File: src/rtl/jednostka_skokow_pkg.sv
// Shared flow-control definitions: opcode values and default program address width.
package pkg_sterowanie;

    localparam int ADDR_W_DOMYSLNE = 8;

    localparam logic [2:0] OP_NOP  = 3'd0;
    localparam logic [2:0] OP_JMP  = 3'd1;
    localparam logic [2:0] OP_JC   = 3'd2;
    localparam logic [2:0] OP_JNC  = 3'd3;
    localparam logic [2:0] OP_CALL = 3'd4;
    localparam logic [2:0] OP_RET  = 3'd5;

endpackage

File: src/rtl/jednostka_skokow_if.sv
// Bus between instruction decode / program counter and the jump unit.
interface jednostka_skokow_if #(
    parameter int DEPTH  = 8,
    parameter int ADDR_W = 8
);
    localparam int SP_W = $clog2(DEPTH + 1);

    logic              instr_valid;
    logic [2:0]        op;
    logic [ADDR_W-1:0] cel;
    logic [ADDR_W-1:0] pc;
    logic              rlo;
    logic              jmp_en;
    logic [ADDR_W-1:0] adres_skoku;
    logic [SP_W-1:0]   sp;
    logic              stos_pelny;
    logic              stos_pusty;
    logic              blad_przepel;
    logic              blad_niedomiar;

    modport master (
        output instr_valid, op, cel, pc, rlo,
        input  jmp_en, adres_skoku, sp, stos_pelny, stos_pusty, blad_przepel, blad_niedomiar
    );

    modport slave (
        input  instr_valid, op, cel, pc, rlo,
        output jmp_en, adres_skoku, sp, stos_pelny, stos_pusty, blad_przepel, blad_niedomiar
    );
endinterface

File: src/rtl/jednostka_skokow_stos_lifo.sv
// Return-address LIFO; register array updated on the falling edge, only sp is reset.
module stos_lifo #(
    parameter int DEPTH  = 8,
    parameter int ADDR_W = 8,
    parameter int SP_W   = $clog2(DEPTH + 1)
) (
    input  logic              clk,
    input  logic              rst,
    input  logic              push,
    input  logic              pop,
    input  logic [ADDR_W-1:0] din,
    output logic [ADDR_W-1:0] top,
    output logic [SP_W-1:0]   sp,
    output logic              full,
    output logic              empty
);
    localparam int IDX_W = $clog2(DEPTH);

    logic [ADDR_W-1:0] mem [DEPTH];
    logic [SP_W-1:0]   sp_m1;

    assign full  = (sp == SP_W'(DEPTH));
    assign empty = (sp == '0);
    assign sp_m1 = sp - 1'b1;
    // With sp == 0 this reads a stale entry; callers ignore top when empty.
    assign top   = mem[sp_m1[IDX_W-1:0]];

    always_ff @(negedge clk) begin
        if (push && !full)
            mem[sp[IDX_W-1:0]] <= din;
    end

    always_ff @(negedge clk or posedge rst) begin
        if (rst)
            sp <= '0;
        else if (push && !full)
            sp <= sp + 1'b1;
        else if (pop && !empty)
            sp <= sp - 1'b1;
    end
endmodule

File: src/rtl/jednostka_skokow.sv
// Jump/call control unit: combinational flow-control decode feeding the program counter,
// return-address stack and sticky overflow/underflow flags.
module jednostka_skokow
    import pkg_sterowanie::*;
#(
    parameter int DEPTH  = 8,
    parameter int ADDR_W = ADDR_W_DOMYSLNE
) (
    input logic               clk,
    input logic               rst,
    jednostka_skokow_if.slave bus
);
    localparam int SP_W = $clog2(DEPTH + 1);

    logic              push, pop, pelny, pusty;
    logic              ustaw_przepel, ustaw_niedomiar;
    logic              blad_przepel_q, blad_niedomiar_q;
    logic [ADDR_W-1:0] szczyt, powrot;
    logic [SP_W-1:0]   sp;

    // Return address wraps naturally at 2^ADDR_W.
    assign powrot = bus.pc + ADDR_W'(1);

    stos_lifo #(.DEPTH(DEPTH), .ADDR_W(ADDR_W), .SP_W(SP_W)) u_stos (
        .clk   (clk),
        .rst   (rst),
        .push  (push),
        .pop   (pop),
        .din   (powrot),
        .top   (szczyt),
        .sp    (sp),
        .full  (pelny),
        .empty (pusty)
    );

    always_comb begin
        bus.jmp_en      = 1'b0;
        bus.adres_skoku = '0;
        push            = 1'b0;
        pop             = 1'b0;
        ustaw_przepel   = 1'b0;
        ustaw_niedomiar = 1'b0;
        // Decode is held at NOP during reset so the counter sees no jump.
        if (!rst && bus.instr_valid) begin
            case (bus.op)
                OP_JMP: begin
                    bus.jmp_en      = 1'b1;
                    bus.adres_skoku = bus.cel;
                end
                OP_JC: begin
                    bus.jmp_en      = bus.rlo;
                    bus.adres_skoku = bus.cel;
                end
                OP_JNC: begin
                    bus.jmp_en      = !bus.rlo;
                    bus.adres_skoku = bus.cel;
                end
                OP_CALL: begin
                    if (pelny) begin
                        ustaw_przepel = 1'b1;
                    end else begin
                        bus.jmp_en      = 1'b1;
                        bus.adres_skoku = bus.cel;
                        push            = 1'b1;
                    end
                end
                OP_RET: begin
                    if (pusty) begin
                        ustaw_niedomiar = 1'b1;
                    end else begin
                        bus.jmp_en      = 1'b1;
                        bus.adres_skoku = szczyt;
                        pop             = 1'b1;
                    end
                end
                default: ;
            endcase
        end
    end

    always_ff @(negedge clk or posedge rst) begin
        if (rst) begin
            blad_przepel_q   <= 1'b0;
            blad_niedomiar_q <= 1'b0;
        end else begin
            if (ustaw_przepel)   blad_przepel_q   <= 1'b1;
            if (ustaw_niedomiar) blad_niedomiar_q <= 1'b1;
        end
    end

    assign bus.sp             = sp;
    assign bus.stos_pelny     = pelny;
    assign bus.stos_pusty     = pusty;
    assign bus.blad_przepel   = blad_przepel_q;
    assign bus.blad_niedomiar = blad_niedomiar_q;
endmodule
File: src/flat_wrapper.sv
// flat-port wrapper written by rule: the top's interface ports become plain ports
module jednostka_skokow_flat import pkg_sterowanie::*;
#(
    parameter int DEPTH  = 8,
    parameter int ADDR_W = ADDR_W_DOMYSLNE
)
  (clk, rst, bus_instr_valid, bus_op, bus_cel, bus_pc, bus_rlo, bus_jmp_en, bus_adres_skoku, bus_sp, bus_stos_pelny, bus_stos_pusty, bus_blad_przepel, bus_blad_niedomiar);
  jednostka_skokow_if #(.DEPTH(DEPTH), .ADDR_W(ADDR_W)) bus_i ();
  input logic clk;
  input logic rst;
  input wire logic [$bits(bus_i.instr_valid)-1:0] bus_instr_valid;
  input wire logic [$bits(bus_i.op)-1:0] bus_op;
  input wire logic [$bits(bus_i.cel)-1:0] bus_cel;
  input wire logic [$bits(bus_i.pc)-1:0] bus_pc;
  input wire logic [$bits(bus_i.rlo)-1:0] bus_rlo;
  output wire logic [$bits(bus_i.jmp_en)-1:0] bus_jmp_en;
  output wire logic [$bits(bus_i.adres_skoku)-1:0] bus_adres_skoku;
  output wire logic [$bits(bus_i.sp)-1:0] bus_sp;
  output wire logic [$bits(bus_i.stos_pelny)-1:0] bus_stos_pelny;
  output wire logic [$bits(bus_i.stos_pusty)-1:0] bus_stos_pusty;
  output wire logic [$bits(bus_i.blad_przepel)-1:0] bus_blad_przepel;
  output wire logic [$bits(bus_i.blad_niedomiar)-1:0] bus_blad_niedomiar;
  assign bus_i.instr_valid = bus_instr_valid;
  assign bus_i.op = bus_op;
  assign bus_i.cel = bus_cel;
  assign bus_i.pc = bus_pc;
  assign bus_i.rlo = bus_rlo;
  assign bus_jmp_en = bus_i.jmp_en;
  assign bus_adres_skoku = bus_i.adres_skoku;
  assign bus_sp = bus_i.sp;
  assign bus_stos_pelny = bus_i.stos_pelny;
  assign bus_stos_pusty = bus_i.stos_pusty;
  assign bus_blad_przepel = bus_i.blad_przepel;
  assign bus_blad_niedomiar = bus_i.blad_niedomiar;
  jednostka_skokow #(.DEPTH(DEPTH), .ADDR_W(ADDR_W)) u_core (.clk(clk), .rst(rst), .bus(bus_i));
endmodule
File: config.mk
export PLATFORM = asap7
export DESIGN_NAME = jednostka_skokow_flat
export DESIGN_NICKNAME = d
export VERILOG_FILES = /design/src/rtl/jednostka_skokow_pkg.sv /design/src/rtl/jednostka_skokow_if.sv /design/src/rtl/jednostka_skokow_stos_lifo.sv /design/src/rtl/jednostka_skokow.sv /design/src/flat_wrapper.sv
export SDC_FILE = /design/constraint.sdc
export NUM_CORES = 1
export LEC_CHECK = 0
export ABC_AREA = 1
export BUFFER_PORTS_ARGS = -buffer_cell BUFx2_ASAP7_75t_R
export CORE_MARGIN = 0.5
export CORE_UTILIZATION = 44
export CORNER = TC
export DETAILED_ROUTE_END_ITERATION = 6
export REMOVE_ABC_BUFFERS = 1
export SYNTH_ARGS = -nofsm -noshare
export SYNTH_HDL_FRONTEND = slang
export SYNTH_HIERARCHICAL = 1
export SYNTH_MINIMUM_KEEP_SIZE = 0
export SYNTH_SLANG_ARGS = --single-unit
File: constraint.sdc
# times in ps, capacitances in fF
create_clock -name clk -period 1000 [get_ports clk]
set_input_delay 100 -clock clk [delete_from_list [all_inputs] [get_ports clk]]
set_output_delay 100 -clock clk [all_outputs]
set_load 5 [all_outputs]
File: asap7_excerpts/config.mk
# Excerpt of asap7/config.mk
# The design's config.mk overrides what is set with ?=.
export DONT_USE_CELLS          = *x1p*_ASAP7* *xp*_ASAP7*
export DONT_USE_CELLS          += SDF* ICG*
export IO_PLACER_H             ?= M4
export IO_PLACER_V             ?= M5
export MIN_ROUTING_LAYER       ?= M2
export MIN_CLK_ROUTING_LAYER   ?= M4
export MAX_ROUTING_LAYER       ?= M7
File: asap7_excerpts/tech.lef
# Excerpt of asap7/lef/asap7_tech_1x_201209.lef
LAYER M2
  TYPE ROUTING ;
  DIRECTION HORIZONTAL ;
  WIDTH 0.018 ;
  PITCH 0.045 0.036 ;
END M2
LAYER M3
  TYPE ROUTING ;
  DIRECTION VERTICAL ;
  PITCH 0.036 ;
  WIDTH 0.018 ;
END M3
LAYER M4
  TYPE ROUTING ;
  DIRECTION HORIZONTAL ;
  PITCH 0.048 ;
  WIDTH 0.024 ;
END M4
LAYER M5
  TYPE ROUTING ;
  DIRECTION VERTICAL ;
  PITCH 0.048 ;
  WIDTH 0.024 ;
END M5
LAYER M6
  TYPE ROUTING ;
  DIRECTION HORIZONTAL ;
  PITCH 0.064 ;
  WIDTH 0.032 ;
END M6
LAYER M7
  TYPE ROUTING ;
  DIRECTION VERTICAL ;
  PITCH 0.064 ;
  WIDTH 0.032 ;
  TYPE ROUTING ;
  DIRECTION VERTICAL ;
END M7
# Excerpt of asap7/lef/asap7sc7p5t_28_R_1x_220121a.lef
SITE asap7sc7p5t
  CLASS CORE ;
  SIZE 0.054 BY 0.270 ;
END asap7sc7p5t
File: asap7_excerpts/setRC.tcl
# Excerpt of asap7/setRC.tcl
# Resistance in kohm and capacitance in fF, per um of wire. Final timing uses extracted values instead.
set_layer_rc -layer M2 -resistance 4.62311E-02 -capacitance 1.84542E-01
set_layer_rc -layer M3 -resistance 3.63251E-02 -capacitance 1.53955E-01
set_layer_rc -layer M4 -resistance 2.03083E-02 -capacitance 1.89434E-01
set_layer_rc -layer M5 -resistance 1.93005E-02 -capacitance 1.71593E-01
set_layer_rc -layer M6 -resistance 1.18619E-02 -capacitance 1.76146E-01
set_layer_rc -layer M7 -resistance 1.25311E-02 -capacitance 1.47030E-01
set_wire_rc -signal -resistance 3.23151E-02 -capacitance 1.73323E-01
set_wire_rc -clock -resistance 5.13971E-02 -capacitance 1.44549E-01
File: asap7_excerpts/cells.lib
/* Parts of the Liberty data used for synthesis and timing (excerpt, values as in the source).
   Cells: for some kinds of gate, the type with the most instances after synthesis. All files have
   the units and conditions of the first. Everything else is left out. */
/* asap7/lib/NLDM/asap7sc7p5t_AO_RVT_TT_nldm_211120.lib.gz */
library (asap7sc7p5t_AO_RVT_TT_nldm_211120) {
  delay_model : table_lookup;
  capacitive_load_unit (1,ff);
  leakage_power_unit : "1pW";
  time_unit : "1ps";
  voltage_unit : "1V";
  nom_temperature : 25;
  nom_voltage : 0.7;
  operating_conditions (PVT_0P7V_25C) {
    process : 1;
    temperature : 25;
    voltage : 0.7;
  }
  cell (AO21x1_ASAP7_75t_R) {
    area : 0.08748;
    leakage_power () {
      value : 121.333;
    }
    pin (Y) {
      direction : output;
      function : "(A1 * A2) + (B)";
    }
    pin (A1) {
      direction : input;
      capacitance : 0.556025;
      rise_capacitance : 0.556025;
      fall_capacitance : 0.547479;
    }
    pin (A2) {
      direction : input;
      capacitance : 0.57002;
      rise_capacitance : 0.57002;
      fall_capacitance : 0.56961;
    }
    pin (B) {
      direction : input;
      capacitance : 0.570737;
      rise_capacitance : 0.56451;
      fall_capacitance : 0.570737;
    }
  }
}
/* asap7/lib/NLDM/asap7sc7p5t_SEQ_RVT_TT_nldm_220123.lib */
library (asap7sc7p5t_SEQ_RVT_TT_nldm_220123) {
  cell (DFFLQNx1_ASAP7_75t_R) {
    area : 0.2916;
    leakage_power () {
      value : 229.737;
    }
    pin (QN) {
      direction : output;
      function : "IQN";
    }
    pin (CLK) {
      direction : input;
      capacitance : 0.480775;
      rise_capacitance : 0.480263;
      fall_capacitance : 0.480775;
    }
    pin (D) {
      direction : input;
      capacitance : 0.558335;
      rise_capacitance : 0.558335;
      fall_capacitance : 0.554823;
    }
    ff (IQN,IQNN) {
      clocked_on : "!CLK";
      next_state : "!D";
    }
  }
}
/* asap7/lib/NLDM/asap7sc7p5t_SIMPLE_RVT_TT_nldm_211120.lib.gz */
library (asap7sc7p5t_SIMPLE_RVT_TT_nldm_211120) {
  cell (NOR2x1_ASAP7_75t_R) {
    area : 0.08748;
    leakage_power () {
      value : 82.0628;
    }
    pin (Y) {
      direction : output;
      function : "(!A * !B)";
    }
    pin (A) {
      direction : input;
      capacitance : 1.00136;
      rise_capacitance : 0.963743;
      fall_capacitance : 1.00136;
    }
    pin (B) {
      direction : input;
      capacitance : 1.01718;
      rise_capacitance : 1.01718;
      fall_capacitance : 1.01471;
    }
  }
}
* Yosys cells after proc, flatten, opt, wreduce, memory -nomap -nowiden *
Memories as Yosys holds them, arrays and structs flattened.
Cells that the tools add are included.

storage, ports and cells
  bits in latches = 0
  memory bits (writable) = 64
  flip-flop bits (word level) = 6
  input port bits = 23
  memories kept = 1
  output and inout port bits = 17
  word-level logic and storage cells = 45
  bits in read-only memories = 0

memory list
  memory             words  width  read ports  clocked after Yosys merged registers in  write ports  RTL line                          source
  u_core.u_stos.mem  8      8      1           0                                        1            jednostka_skokow_stos_lifo.sv:19  logic [ADDR_W-1:0] mem [DEPTH];

operators by class
  eq/ne operators = 6
  reduce and logical (&&, ||, !) cells = 10
  $add $sub $neg = 3
  muxes and demuxes = 22
  bitwise gates (word level) = 0
  divide/modulo/power cells = 0
  $lt $le $gt $ge = 0
  $mul = 0
  shift operators = 0

operator list
  operator               count
  $mux W8                3
  $pmux W8 S3            1
  $mux W1                15
  $add A8 B1 Y8 const B  1
  $mux W4                2
  $eq A3 B2 Y1 const B   2
  $eq A3 B3 Y1 const B   2
  $pmux W1 S5            1
  $add A4 B1 Y4 const B  1
  $eq A4 B4 Y1 const B   1
  $logic_not A1 Y1       4
  $logic_not A4 Y1       1
  $sub A4 B1 Y4 const B  1
  $eq A3 B1 Y1 const B   1
  $logic_and A1 B1 Y1    3
  $reduce_or A3 Y1       1
  $reduce_bool A2 Y1     1

* Logic depth before layout (Yosys ltp) *
  depth in word-level cells = 7
  gate-level depth with buffers = 14
  mapped depth without buffers = 10

* Modules after synthesis *
The synthesis kept the hierarchy.

modules (own cells, without submodules)
  module            sequential area each (um2)  area an instance (um2)  times used  cells an instance
  stos_lifo         20.179                      46.481                  1           329
  jednostka_skokow  0.758                       9.856                   1           91

* The excerpt's cells in the synthesized netlist *
cells by type
  cell type                      count  area of all instances (um2)
  DFFLQNx1                       64     18.662
  NOR2x1                         60     5.249
  AO21x1                         51     4.461
  types not in the excerpt (26)  245    27.964
  total                          420    56.337

==> impl_metrics.json <==
{
  "synthToLayoutAreaGrowth_pct": 9.912,
  "synth_cells": 420,
  "critPathLaunch": "u_core/u_stos/sp[1]",
  "yosys_warnings": 34,
  "hp-class": "reg2reg",
  "wl_per_cell_um": 1.888,
  "synth_common_cells": "DFFLQNx1, NOR2x1, AO21x1, NAND2x1, OAI22x1",
  "critical-path-top-delay-family": "buffers and inverters",
  "cts_tree": "built",
  "syn_area_um2": 56.34,
  "async_flop_share": 0.08571,
  "viasPerCell": 6.653,
  "r2r-start": "u_core/u_stos/sp[3]",
  "place_congestion": 0.5385,
  "clock_path_buffers": 2,
  "cts_buffers": 9,
  "grt_max_degree": 23,
  "yosysTopAreaCellShare": 0.3313,
  "finalWirelength_um": 1033,
  "status": "finished clean",
  "regToRegSetupSlack_ps": 547,
  "critPathKind": "reg2out",
  "clock_sinks": 70,
  "dp_hpwl_um": 758,
  "ctsHoldBuffers": 0,
  "drc": 0,
  "ys_seq_area_frac": 0.3716,
  "p_total_mw": 0.4508,
  "finalSetupViolations": 0,
  "placementRows": 41,
  "fin_cells": 547,
  "dp_worst_setup_slack_ps": 74.61,
  "clkTransAtPathRegs_ps": 11,
  "first_pass_iters": 4,
  "yosys-top-cells-area": "DFFLQNx1, NOR2x1, OAI22x1",
  "powerDensity_mw_per_mm2": 7280,
  "cp_data_arrival_time_ps": 870,
  "synth_cell_type_count": 29,
  "crit_buf_inv": 3,
  "floorplan.initialDensity": 0.4531,
  "crit_cells": 9,
  "timing.final.max_slew_violations": 0,
  "layout-drive-gt1-share": 0.2645,
  "worst_ep_required_time_ps": 900,
  "synth_largest_area_cell": "DFFLQNx1",
  "die_y_um": 12.32,
  "ff2ff_path_depth": 8,
  "synth_flop_cell": "DFFLQNx1",
  "grt_pass1_wl_um": 1670,
  "slew_headroom": 0.5330,
  "setup_ws_ps": 30.18,
  "syn_area_per_cell_um2": 0.1341,
  "path_max_fanout": 22,
  "hold_violations": 0,
  "ant_nets": 0,
  "power.leakage_nw": 49.30,
  "die_w_um": 12.32,
  "cpMostUsedCell": "NAND2x1",
  "endpoint_kind": "output port",
  "vias": 3639,
  "ir_worst_vdd_mv": 2.843,
  "clkLatencyLatePin_ps": 76,
  "worst_pin_slew_ps": 149.4,
  "die_area_um2": 151.7,
  "io_buffers": 39,
  "post_dp_cell_area_um2": 59.72,
  "cap_violations": 0,
  "htree_levels": 3,
  "drt_iter0_drc": 54,
  "cp_slowest_stage_delay_ps": 62,
  "overflow": 0,
  "critPathCapture": "bus_adres_skoku[5]",
  "r2r-end": "u_core/u_stos/mem[4][0]",
  "fill_cells": 611,
  "rsz0062_at_grt": "no",
  "diodes": 0,
  "placed_cells": 524,
  "ys_ff_latch": 70,
  "cp-start-kind": "register",
  "final_nets": 483,
  "setup_tns_ps": 0,
  "slowest_stage": "DFFASRHQNx1",
  "clock-root-buffer": "BUFx4",
  "grt_pass1_vias": 3262,
  "core_um2": 124.3,
  "design_area_um2": 61.92,
  "io_pins": 40,
  "worstPathCellList": "BUFx6f -> NAND2x2 -> BUFx4 -> OAI22x1 -> OAI21x1 -> NAND2x1 -> NAND2x1 -> AOI21x1 -> BUFx2",
  "fin_worst_skew_ps": 13.51,
  "yosysMostFrequentCell": "DFFLQNx1",
  "track_usage": 0.08797
}
stage by stage:
| step | hold slack (ps) | utilization |
|---|---|---|
| finish | 67.35 | 0.4980 |
| global route | 71.64 | 0.4980 |
| detailed placement | 69.56 | 0.4803 |
| floorplan | 70.70 | - |
| CTS | 67.99 | 0.4961 |
| global placement | 68.93 | 0.4803 |
cell usage in the layout, fill, tap and decap left out, drive strengths merged:
| cell type | netlist | routed |
|---|---|---|
| DFFASRHQN | 6 | 6 |
| OAI22 | 33 | 33 |
| AND3 | 4 | 4 |
| OAI21 | 23 | 23 |
| AO21 | 51 | 51 |
| NOR3 | 1 | 1 |
| NOR2 | 67 | 67 |
| AND4 | 2 | 2 |
| INV | 28 | 36 |
| XOR2 | 7 | 7 |
| TIEHI | 2 | 6 |
| AND2 | 12 | 12 |
| OA21 | 18 | 18 |
| NAND2 | 49 | 49 |
| AOI22 | 9 | 9 |
| BUF | 25 | 58 |
| DFFLQN | 64 | 64 |
| NAND3 | 4 | 4 |
| AOI21 | 13 | 13 |
| OR3 | 2 | 2 |
power breakdown:
group          total [mW]  internal [mW]  switching, mW
combinational       0.226         0.0929          0.133
clock              0.0579         0.0259         0.0319
sequential          0.167          0.140         0.0277
total               0.451          0.258          0.192
worst min-delay path by stage:
| stage | from | end | slack (ps) | cells past startpoint |
|---|---|---|---|---|
| floorplan | u_core/u_stos/mem[1][4] | u_core/u_stos/mem[1][4] | 71 | 2 |
| global placement | u_core/bus.blad_niedomiar | u_core/bus.blad_niedomiar | 69 | 2 |
| detailed placement | u_core/bus.blad_przepel | u_core/bus.blad_przepel | 70 | 2 |
| CTS | u_core/bus.blad_przepel | u_core/bus.blad_przepel | 68 | 2 |
| global route | u_core/bus.blad_przepel | u_core/bus.blad_przepel | 72 | 2 |
| finish | u_core/bus.blad_przepel | u_core/bus.blad_przepel | 67 | 2 |
state kept, by name, summed over array words and instances (netlist names):
| signal | count |
|---|---|
| u_core/u_stos/mem | 64 |
| u_core/u_stos/sp | 4 |
| u_core/bus.blad_przepel | 1 |
| u_core/bus.blad_niedomiar | 1 |
layer usage:
metal | up-vias | track usage | wire length (um)
M1 | 1486 | - | -
M2 | 1976 | 0.2356 | 471
M3 | 159 | 0.1511 | 456
M4 | 18 | 0.02331 | 88
M5 | 0 | 0.02567 | 17
M6 | 0 | 0 | 0
M7 | - | 0 | 0
worst register-to-register path, stage delays in order, from the launching register on:
cell and delay [ps]:
DFFASRHQNx1 70, INVx1 32, NAND2x1 29, NOR2x1 19, INVx1 42, AND3x1 74
INVx1 32, OR3x1 82, OA21x2 51
what timing repair did:
item                                    in CTS  in global routing
resized for setup                            1                  0
endpoints found under the hold margin        0                  0
setup buffers                                1                  2
endpoints found under the setup margin       2                  8
logic make-up after synthesis:
logic type	synth area share
AOI/OAI and AO/OA	0.2950
and+or+nand+nor	0.2425
buffers and inverters	0.06936
other	0.001553
DFF	0.3716
xor gates and xnor gates	0.01993
area by class of cell:
class	count	area, um^2	area share
sequential	70	20.94	0.3381
clock inverter	10	0.5832	0.009418
clock buffer	12	1.312	0.02119
tie	6	0.2624	0.004238
timing repair buffer	46	3.645	0.05887
tap	82	2.391	0.03862
inverter	26	1.385	0.02237
multi-input combinational	295	31.41	0.5072
(Power assumes the default switching activity.)
